`src/rtl/exec_monitor.sv`:
```
// Execution monitor: cycle/event counters, halt and watchdog detection,
// and a registered counter readout port.
module exec_monitor #(
    parameter int CNT_WIDTH      = 32,
    parameter int HALT_THRESHOLD = 10,
    parameter int MAX_CYCLES     = 5000,
    parameter int NUM_EVENTS     = 4,
    parameter int SEL_WIDTH      = 3
) (
    input  logic                  clock,
    input  logic                  reset,
    input  logic                  enable,
    input  logic                  clear,
    input  logic [31:0]           pc_current,
    input  logic                  stall,
    input  logic [NUM_EVENTS-1:0] event_in,
    input  logic [SEL_WIDTH-1:0]  rd_sel,
    output logic [CNT_WIDTH-1:0]  rd_data,
    output logic [CNT_WIDTH-1:0]  cycle_count,
    output logic [1:0]            state,
    output logic                  halted,
    output logic                  timeout,
    output logic                  done,
    output logic [31:0]           halt_pc
);

    localparam logic [1:0] S_IDLE    = 2'd0;
    localparam logic [1:0] S_RUN     = 2'd1;
    localparam logic [1:0] S_HALTED  = 2'd2;
    localparam logic [1:0] S_TIMEOUT = 2'd3;

    localparam logic [CNT_WIDTH-1:0] CNT_MAX = '1;
    localparam logic [63:0]          MAXC    = 64'(MAX_CYCLES);
    localparam logic [31:0]          THR     = 32'(HALT_THRESHOLD);

    logic [1:0]           state_q, state_d;
    logic [CNT_WIDTH-1:0] cyc_q, cyc_d;
    logic [CNT_WIDTH-1:0] ev_q [NUM_EVENTS];
    logic [CNT_WIDTH-1:0] ev_d [NUM_EVENTS];
    logic [31:0]          stable_q, stable_d;
    logic [31:0]          prev_q, prev_d;
    logic [CNT_WIDTH-1:0] rd_q, rd_d;
    logic [31:0]          hpc_q, hpc_d;
    logic                 done_q, done_d;
    logic                 same_pc, halt_hit, to_hit;

    function automatic logic [CNT_WIDTH-1:0] sat_inc(input logic [CNT_WIDTH-1:0] v);
        return (v == CNT_MAX) ? v : v + CNT_WIDTH'(1);
    endfunction

    assign same_pc  = (pc_current == prev_q);
    assign halt_hit = !stall && same_pc && ((stable_q + 32'd1) >= THR);
    // Timeout fires only on the edge the counter actually steps onto the limit.
    assign to_hit   = (MAX_CYCLES != 0) && (cyc_q != CNT_MAX)
                      && ((64'(cyc_q) + 64'd1) == MAXC);

    always_comb begin
        state_d  = state_q;
        cyc_d    = cyc_q;
        ev_d     = ev_q;
        stable_d = stable_q;
        prev_d   = prev_q;
        hpc_d    = hpc_q;
        done_d   = 1'b0;
        rd_d     = '0;
        if (rd_sel == '0) rd_d = cyc_q;
        for (int k = 0; k < NUM_EVENTS; k++) begin
            if (32'(rd_sel) == 32'(k + 1)) rd_d = ev_q[k];
        end
        case (state_q)
            S_IDLE: begin
                if (enable) begin
                    state_d = S_RUN;
                    prev_d  = pc_current;
                end
            end
            S_RUN: begin
                if (enable) begin
                    cyc_d  = sat_inc(cyc_q);
                    prev_d = pc_current;
                    for (int i = 0; i < NUM_EVENTS; i++) begin
                        if (event_in[i]) ev_d[i] = sat_inc(ev_q[i]);
                    end
                    if (!stall) stable_d = same_pc ? stable_q + 32'd1 : 32'd0;
                    if (halt_hit) begin
                        state_d = S_HALTED;
                        hpc_d   = pc_current;
                        done_d  = 1'b1;
                    end else if (to_hit) begin
                        state_d = S_TIMEOUT;
                        done_d  = 1'b1;
                    end
                end
            end
            default: ;
        endcase
    end

    always_ff @(posedge clock) begin
        if (reset || clear) begin
            state_q  <= S_IDLE;
            cyc_q    <= '0;
            stable_q <= '0;
            prev_q   <= '0;
            done_q   <= 1'b0;
            for (int i = 0; i < NUM_EVENTS; i++) ev_q[i] <= '0;
            if (reset) begin
                rd_q  <= '0;
                hpc_q <= '0;
            end
        end else begin
            state_q  <= state_d;
            cyc_q    <= cyc_d;
            stable_q <= stable_d;
            prev_q   <= prev_d;
            done_q   <= done_d;
            ev_q     <= ev_d;
            rd_q     <= rd_d;
            hpc_q    <= hpc_d;
        end
    end

    assign rd_data     = rd_q;
    assign cycle_count = cyc_q;
    assign state       = state_q;
    assign halted      = (state_q == S_HALTED);
    assign timeout     = (state_q == S_TIMEOUT);
    assign done        = done_q;
    assign halt_pc     = hpc_q;

endmodule

```
`config.mk`:
```
export PLATFORM = ihp-sg13g2
export DESIGN_NAME = exec_monitor
export DESIGN_NICKNAME = d
export VERILOG_FILES = /design/src/rtl/exec_monitor.sv
export SDC_FILE = /design/constraint.sdc
export NUM_CORES = 1
export LEC_CHECK = 0
export BUFFER_PORTS_ARGS = -buffer_cell sg13g2_buf_2
export CELL_PAD_IN_SITES_DETAIL_PLACEMENT = 1
export CELL_PAD_IN_SITES_GLOBAL_PLACEMENT = 2
export CORE_AREA = 24 24 304 307
export DETAILED_ROUTE_END_ITERATION = 6
export DIE_AREA = 0 0 328 331
export PLACE_DENSITY_LB_ADDON = 0.1
export SLEW_MARGIN = 20
export SYNTH_ARGS = -nofsm -noshare
export SYNTH_HDL_FRONTEND = slang
export SYNTH_SLANG_ARGS = --single-unit
```
`constraint.sdc`:
```
create_clock -name clock -period 1.8 [get_ports clock]
set_input_delay 0.09 -clock clock [delete_from_list [all_inputs] [get_ports clock]]
set_output_delay 0.09 -clock clock [all_outputs]
set_load 0.1 [all_outputs]
```
==> metrics.cfg, run 1 <==
[finish]
diodes = 0
nets = 2495
drive_gt1_share_pct = 11.05
finish.utilization_pct = 47.12
syn_to_final_growth_pct = 15.93
final_cell_mix = dfrbpq_1, tiehi, nor2_1

[synth]
ys_types = 36
synth_comb_area_leader = simple AND/OR/NAND/NOR gates
yosysSeqAreaShare_pct = 44.80
synthCells = 1991
synth_compound_area_share_pct = 8.799
synth.cell_area_mm2 = 0.03182
synthMuxAreaShare_pct = 3.484
synthXorXnorAreaFrac_pct = 6.843
ys_ff_latch = 291
avgSynthCellArea_um2 = 15.98
yosys.area_share.simple_pct = 25.31
yosys_warnings = 1

[timing]
fanout_violations = 0
max-slew-margin-rel_pct = 84.92
fmax_mhz = 568.5
fin_tns_setup_ps = 0
grt_setup_unrepaired = no
skew_ps = 4.890
drv_slew = 0
hold_violations = 0
finalCritPeriodShare_pct = 97.73
setup_viol_count_final = 0
period_needed_ps = 1759
worst_slew_pin_slew_ps = 378.1
finalWorstSetupSlack_ps = 40.95

[place]
place.gp.congestion = 0.5110
dp_slack_ps = 97.65
io_buffers = 144
place_hpwl_um = 62010

[drt]
ant_nets = 0
metal3_length_um = 33190
viasPerCell = 5.974
via_count = 14655
route.detailed.drc = 0
drt_iter0_drc = 790
wl_metal4_um = 1260
wire_per_inst_um = 31.55
dr.pass1.iters = 4
wirelength_um = 77390
metal2Wirelength_um = 42930

[worst_setup_path]
cp-end-kind = flip-flop
rr_endpoint = ev_q[117]
arrival_ps = 1920
critPathKind = in2reg
cp-start-kind = primary input
reg2reg_from = ev_q[99]
rr_worst_depth = 8
r2r_slack_ps = 140
required_ps = 1960
worstPathMaxFanout = 8

[pwr]
leakagePower_uw = 2.547
powerDensity_mw_per_mm2 = 425.8
ir_worst_vdd_mv = 9.338

[clock_network]
clock_latency_ps = 280
root_buffer = buf_16
cts.sinks = 291
cts_tree = done
htree_levels = 3
clkTransAtPathRegs_ps = 20
cts_buffers = 46
clock_path_buffers = 3

[global_route]
antenna_found_initial = 0
grt_max_degree = 9
grt.overflow.total = 0
grt_usage_pct = 9.288
grt_pass1_vias = 15478
grt_pass1_wl_um = 116300

[floorplanning]
die_w_um = 328
initial_core_util_pct = 40.65
die_area_mm2 = 0.1086
ioPinCount = 145
die_y_um = 331
coreArea_mm2 = 0.07828
rows = 74
tap_cells = 0

[min_path]
worstHoldStart = pc_current[11]
min_to = prev_q[11]
min_path_cells = 4
holdCritPathClass = in2reg

[run_status]
outcome = finished, final reports clean

[job]
cap_violations = 0

[logic make-up after synthesis]
group,after synthesis
other cells,1
mux,49
buf+inv,345
compound gates,276
simple gates,879
xor+xnor,150
flops,291
[per-stage QoR]
stage	hold slack (ps)	power [uW]	cells	instance area (um^2)
after global placement	283.2	9583	2365	34030
after floorplan	195.8	9350	2281	33920
final	136.8	15710	2453	36880
after CTS	87.64	15780	2447	36810
after global routing	96.76	16100	2453	36880
after detailed placement	289.6	9590	2366	34030
[what timing repair did]
item                                    in CTS  in global routing
endpoints found under the hold margin       57                  0
endpoints found under the setup margin       0                 41
hold buffers                                31                  0
gates resized for setup                      0                  7
setup buffers                                0                  6
[synth_stat cells]
| cell | n | area [um^2] |
|---|---|---|
| a221oi_1 | 34 | 493.5 |
| or2_1 | 9 | 81.65 |
| nor4_2 | 8 | 174.2 |
| nor2_1 | 202 | 1466 |
| nand2b_1 | 4 | 36.29 |
| a21oi_1 | 113 | 1025 |
| and3_1 | 19 | 241.3 |
| buf_8 | 33 | 778.4 |
| nand3b_1 | 6 | 76.20 |
| inv_1 | 44 | 239.5 |
| buf_4 | 40 | 580.6 |
| nand4_1 | 110 | 1198 |
| and4_1 | 15 | 217.7 |
| nor2b_2 | 1 | 12.70 |
| a21oi_2 | 3 | 43.55 |
| mux2_1 | 38 | 689.5 |
| nand2_2 | 2 | 21.77 |
| nor3_1 | 70 | 635.0 |
| xor2_1 | 129 | 1872 |
| a21o_1 | 26 | 330.2 |
| buf_2 | 90 | 816.5 |
| nor3_2 | 3 | 48.99 |
| nand2_1 | 160 | 1161 |
| or3_1 | 18 | 228.6 |
| or4_1 | 12 | 174.2 |
| o21ai_1 | 100 | 907.2 |
| buf_1 | 138 | 1002 |
| nor2_2 | 8 | 87.09 |
| mux4_1 | 11 | 419.1 |
| nor4_1 | 48 | 522.5 |
| xnor2_1 | 21 | 304.8 |
| and2_1 | 64 | 580.6 |
| nand3_1 | 111 | 1007 |
| tiehi | 1 | 7.258 |
| nor2b_1 | 9 | 81.65 |
| dfrbpq_1 | 291 | 14260 |
[sequential cells by signal (all words and copies together), names as in the netlist]
name,flops
ev_q,128
state,2
cycle_count,32
halt_pc,32
stable_q,32
done,1
rd_data,32
prev_q,32
[critical path, stage by stage]
cell	delay, ps
dlygate4sd3_1	370
buf_2	90
xor2_1	130
nor4_1	190
nand4_1	140
buf_1	150
or4_1	210
buf_4	110
buf_1	130
nor4_1	170
mux2_1	120
[layer usage]
layer   global-route usage (%)  part of all wire (%)  vias to the layer above
Metal5                       0                0.0013                        -
Metal4                  0.1188                   1.6                        2
Metal3                   14.50                    43                      170
Metal2                   23.48                    55                     6826
Metal1                       -                     -                     7657
[power breakdown]
part,switching (uW),internal (uW)
sequential,21.3,8830
combinational,504,214
clock,2100,4040
total,2620,13100
[how the worst max path moves through the flow]
stage,cells after the start,endpoint,from
after floorplan,10,ev_q[93],state[0]
after global placement,10,halt_pc[26],pc_current[3]
after detailed placement,8,halt_pc[4],stable_q[14]
after CTS,11,halt_pc[14],pc_current[3]
after global routing,11,stable_q[30],pc_current[28]
final,11,stable_q[30],pc_current[28]
[layout make-up]
type | count | area, um^2
tie | 291 | 2112
sequential | 291 | 14260
timing repair buffer | 423 | 3854
fill | 5374 | 41390
inverter | 44 | 239.5
multi-input combinational | 1354 | 14160
clock buffer | 50 | 2268
Note: power is estimated with default switching activity, not from simulation.
==> run 2: changes to the inputs <==
- CORE_AREA: 24 24 304 307 -> 24 24 347 270
- CTS_CLUSTER_SIZE: default -> 8
- DIE_AREA: 0 0 328 331 -> 0 0 371 294
==> metrics.cfg, run 2 (same netlist as run 1, synthesis figures left out) <==
[timing]
holdWs_ps = 214.4
drv_slew = 0
finalWorstSetupSlack_ps = -1.661
finalCritPeriodShare_pct = 100.1
skew_ps = 6.276
fmax_mhz = 555.0
worst_slew_pin_slew_ps = 382.5
period_needed_ps = 1802
fanout_violations = 0
setup_viol_count_final = 1
max-slew-margin-rel_pct = 84.75
hold_violations = 0

[floorplanning]
die_area_mm2 = 0.1091
die_w_um = 371
coreArea_mm2 = 0.07803
rows = 64
ioPinCount = 145
initial_core_util_pct = 40.77
die_y_um = 294
tap_cells = 0

[global_route]
grt.overflow.total = 0
grt_pass1_wl_um = 117600
grt_pass1_vias = 15799
grt_max_degree = 9
grt_usage_pct = 9.305
antenna_found_initial = 0

[drt]
ant_nets = 0
wl_metal4_um = 1249
wire_per_inst_um = 32.24
drt_iter0_drc = 882
dr.pass1.iters = 5
metal3_length_um = 35070
via_count = 14863
metal2Wirelength_um = 42650
wirelength_um = 78960
route.detailed.drc = 0
viasPerCell = 6.069

[pwr]
powerDensity_mw_per_mm2 = 424.5
leakagePower_uw = 2.525
power.total_uw = 15710
ir_worst_vdd_mv = 11.58

[worst_setup_path]
cp-start-kind = primary input
worstPathCellList = dlygate4sd3_1 -> buf_2 -> xor2_1 -> nor4_1 -> nand4_1 -> buf_4 -> or4_2 -> buf_1 -> o21ai_1 -> a21oi_1
crit_buf_inv = 4
arrival_ps = 1950
required_ps = 1940
max_stage_delay_ps = 360
cp-end-kind = flip-flop
crit_slowest_cell = dlygate4sd3_1
critPathKind = in2reg
cp_top_family = buffers and inverters
worstPathMaxFanout = 8

[place]
place.gp.congestion = 0.4900
place_hpwl_um = 63440
io_buffers = 144

[finish]
nets = 2491
largest_reg_flops = 128
diodes = 0
final_common_cell = tiehi
final_cell_mix = tiehi, dfrbpq_1, nor2_1
syn_to_final_growth_pct = 16.28
drive_gt1_share_pct = 11.68
regMostFlops = ev_q

[clock_network]
cts_tree = done
htree_levels = 3
clkTransAtPathRegs_ps = 30
cts.sinks = 291
cts_buffers = 46
clock_path_buffers = 3
root_buffer = buf_16
clock_latency_ps = 280

[min_path]
holdCritPathClass = in2reg

[job]
cap_violations = 0

[run_status]
outcome = complete, but fails checks
violations = setup timing

[run 2: cell types whose count changed in the layout (fill, tap and decap cells not counted), moves of 2 or more]
cell | previous run | this run
buf_1 | 199 | 191
buf_8 | 6 | 8
dfrbpq_1 | 291 | 289
dfrbpq_2 | 0 | 2
nor4_1 | 47 | 39
nor4_2 | 9 | 17
[run 2: repair_timing]
item / 4_1_cts / 5_1_grt
endpoints found under the setup margin: 3 / 73
cloned: 0 / 0
setup buffers: 0 / 8
pin swaps: 1 / 12
endpoints found under the hold margin: 55 / 0
hold buffers: 32 / 0
gates resized for setup: 0 / 22
[run 2: power breakdown]
part           total, uW  switching [uW]  internal, uW
logic                734             513           220
clock network       6120            2080          4040
registers           8850            21.5          8830
[run 2: tightest hold or removal path, cell delays in order]
cell and delay [ps]:
buf_2 100, nor2_2 100, mux2_1 120, nor2_1 30
[run 2: final cells by class]
class	instances	area, um^2
Tie cell	291	2112
Timing Repair Buffer	419	3874
Multi-Input combinational cell	1354	14240
Clock buffer	50	2268
Inverter	44	239.5
Sequential cell	291	14260
Fill cell	5354	41040
[run 2: worst paths after layout]
path | start | endpoint | slack (ps) | cells past startpoint
worst min-delay path | stall | stable_q[0] | 210 | 4
worst max-delay path | pc_current[8] | halt_pc[28] | -2 | 10
worst max register to register | prev_q[11] | halt_pc[28] | 80 | 8
worst min register to register | halt_pc[16] | halt_pc[16] | 300 | 2
[run 2: stage by stage]
stage	TNS, ps	area, um^2	util (%)	std cells	setup slack (ps)
detailed placement	0	34010	43.58	2359	5.383
floorplan	0	33920	-	2281	32.01
CTS	0	36800	47.16	2441	7.264
global route	-108.2	37000	47.41	2449	-29.62
finish	-1.661	37000	47.41	2449	-1.661
global placement	-337.2	34010	43.58	2359	-47.69
[run 2: metal layers]
| layer | GRT usage, % | vias up | share of wire (%) |
|---|---|---|---|
| Metal1 | - | 7644 | - |
| Metal4 | 0.1450 | 0 | 1.6 |
| Metal5 | 0 | - | 0 |
| Metal3 | 15.32 | 171 | 44 |
| Metal2 | 22.50 | 7048 | 54 |
==> run 3: changes to the inputs <==
- clock period: 1.8 -> 1.7 ns (I/O delays scaled with it)
==> metrics.cfg, run 3 (same netlist as run 1, synthesis figures left out) <==
[worst_setup_path]
cp-end-kind = flip-flop
arrival_ps = 1810
max_stage_delay_ps = 420
r2r_slack_ps = 80
cp-start-kind = primary input
rr_endpoint = stable_q[10]
crit_buf_inv = 5
cp_top_family = buffers and inverters
crit_slowest_cell = dlygate4sd3_1
required_ps = 1860
worstPathCellList = dlygate4sd3_1 -> xor2_1 -> nor4_2 -> nand4_1 -> buf_2 -> or4_1 -> buf_8 -> buf_8 -> buf_8 -> o21ai_1 -> a21o_1
worstPathMaxFanout = 8
reg2reg_from = prev_q[9]
rr_worst_depth = 11
critPathKind = in2reg
cp_common_cell = buf_8

[finish]
diodes = 0
nets = 2533
largest_reg_flops = 128
fin_cells = 2491
fillers = 5342
final_common_cell = tiehi
syn_to_final_growth_pct = 17.59
drive_gt1_share_pct = 12.08
regMostFlops = ev_q
final_cell_mix = tiehi, dfrbpq_1, buf_1
final_area_mm2 = 0.03741

[floorplanning]
die_w_um = 371
ioPinCount = 145
rows = 64
initial_core_util_pct = 40.77
die_area_mm2 = 0.1091
die_y_um = 294
tap_cells = 0
coreArea_mm2 = 0.07803

[timing]
period_needed_ps = 1651
skew_ps = 5.041
max-slew-margin-rel_pct = 84.77
hold_violations = 0
fanout_violations = 0
worst_slew_pin_slew_ps = 381.8
fmax_mhz = 605.8
drv_slew = 0
fin_tns_setup_ps = 0
grt_setup_unrepaired = yes
finalCritPeriodShare_pct = 97.09
setup_viol_count_final = 0

[place]
place.gp.congestion = 0.4960
place_hpwl_um = 62750
io_buffers = 144
post_dp_cell_area_mm2 = 0.03434
dpl.cell_count = 2394

[clock_network]
clkTransAtPathRegs_ps = 20
root_buffer = buf_16
cts_tree = done
cts_buffers = 46
clock_path_buffers = 3
htree_levels = 3
cts.sinks = 291
clock_latency_ps = 270

[drt]
wirelength_um = 78260
drt_iter0_drc = 670
via_count = 14883
wl_metal4_um = 1448
wire_per_inst_um = 31.42
dr.pass1.iters = 5
ant_nets = 0
metal3_length_um = 34660
metal2Wirelength_um = 42110
route.detailed.drc = 0
viasPerCell = 5.975

[global_route]
grt_pass1_vias = 15986
grt.overflow.total = 0
antenna_found_initial = 0
grt_max_degree = 9
grt_usage_pct = 9.241
grt_pass1_wl_um = 117200

[pwr]
powerDensity_mw_per_mm2 = 444.1
leakagePower_uw = 2.501
ir_worst_vdd_mv = 9.145
power.total_uw = 16610

[min_path]
min_to = halt_pc[29]
holdCritPathClass = in2reg
worstHoldStart = pc_current[29]
min_path_cells = 3

[run_status]
outcome = finished, final reports clean

[job]
cap_violations = 0

## run 3: changes by cell type in the layout (fill, tap and decap cells not counted), sizes merged
cell         change
dlygate4sd2      +1
buf             +44
dlygate4sd3      -3
## run 3: cell type report
class,count,area [um^2],area share (%)
Sequential cell,291,14280,38.18
Multi-Input combinational cell,1354,14220,38.02
Timing Repair Buffer,461,4286,11.45
Clock buffer,50,2268,6.062
Tie cell,291,2112,5.645
Inverter,44,239.5,0.6402
## run 3: tightest hold or removal path: cells and delay by family
kind	cells	cell delay (ps)
compound gates	1	60
buf+inv	1	80
simple gates	1	50
## run 3: where the power goes
group	switching (uW)	internal (uW)	total (uW)
clock	2190	4280	6470
sequential	22.6	9350	9370
combinational	543	227	770
## run 3: what timing repair did
item / in CTS / in global routing
setup endpoints to repair: 16 / 83
resized for setup: 2 / 25
hold buffers: 30 / 0
pin swaps: 1 / 21
setup buffers: 1 / 20
hold endpoints to repair: 49 / 0
## run 3: worst max-delay path by stage
stage | cells past startpoint | startpoint | slack, ps | endpoint
finish | 11 | pc_current[21] | 50 | stable_q[10]
global route | 11 | pc_current[10] | -10 | halt_pc[26]
CTS | 9 | prev_q[15] | 7 | stable_q[11]
detailed placement | 9 | prev_q[15] | -70 | halt_pc[23]
global placement | 10 | pc_current[3] | -80 | halt_pc[26]
floorplan | 8 | cycle_count[13] | 1 | cycle_count[26]
## run 3: layer usage
layer   global-route usage (%)  vias up  share of wire, %
Metal1                       -     7728                 -
Metal2                   22.49     6935                54
Metal4                  0.1803        7               1.9
Metal5                       0        -             0.056
Metal3                   15.07      213                44
## run 3: through the flow
step | setup WS, ps | hold slack [ps] | util (%)
final | 49.41 | 47.41 | 47.94
after global routing | -14.85 | 21.55 | 47.94
after CTS | 6.507 | 0.7037 | 47.56
after detailed placement | -73.04 | 287.2 | 44.00
after global placement | -79.41 | 277.5 | 44.00
after floorplan | 1.172 | 190.8 | -
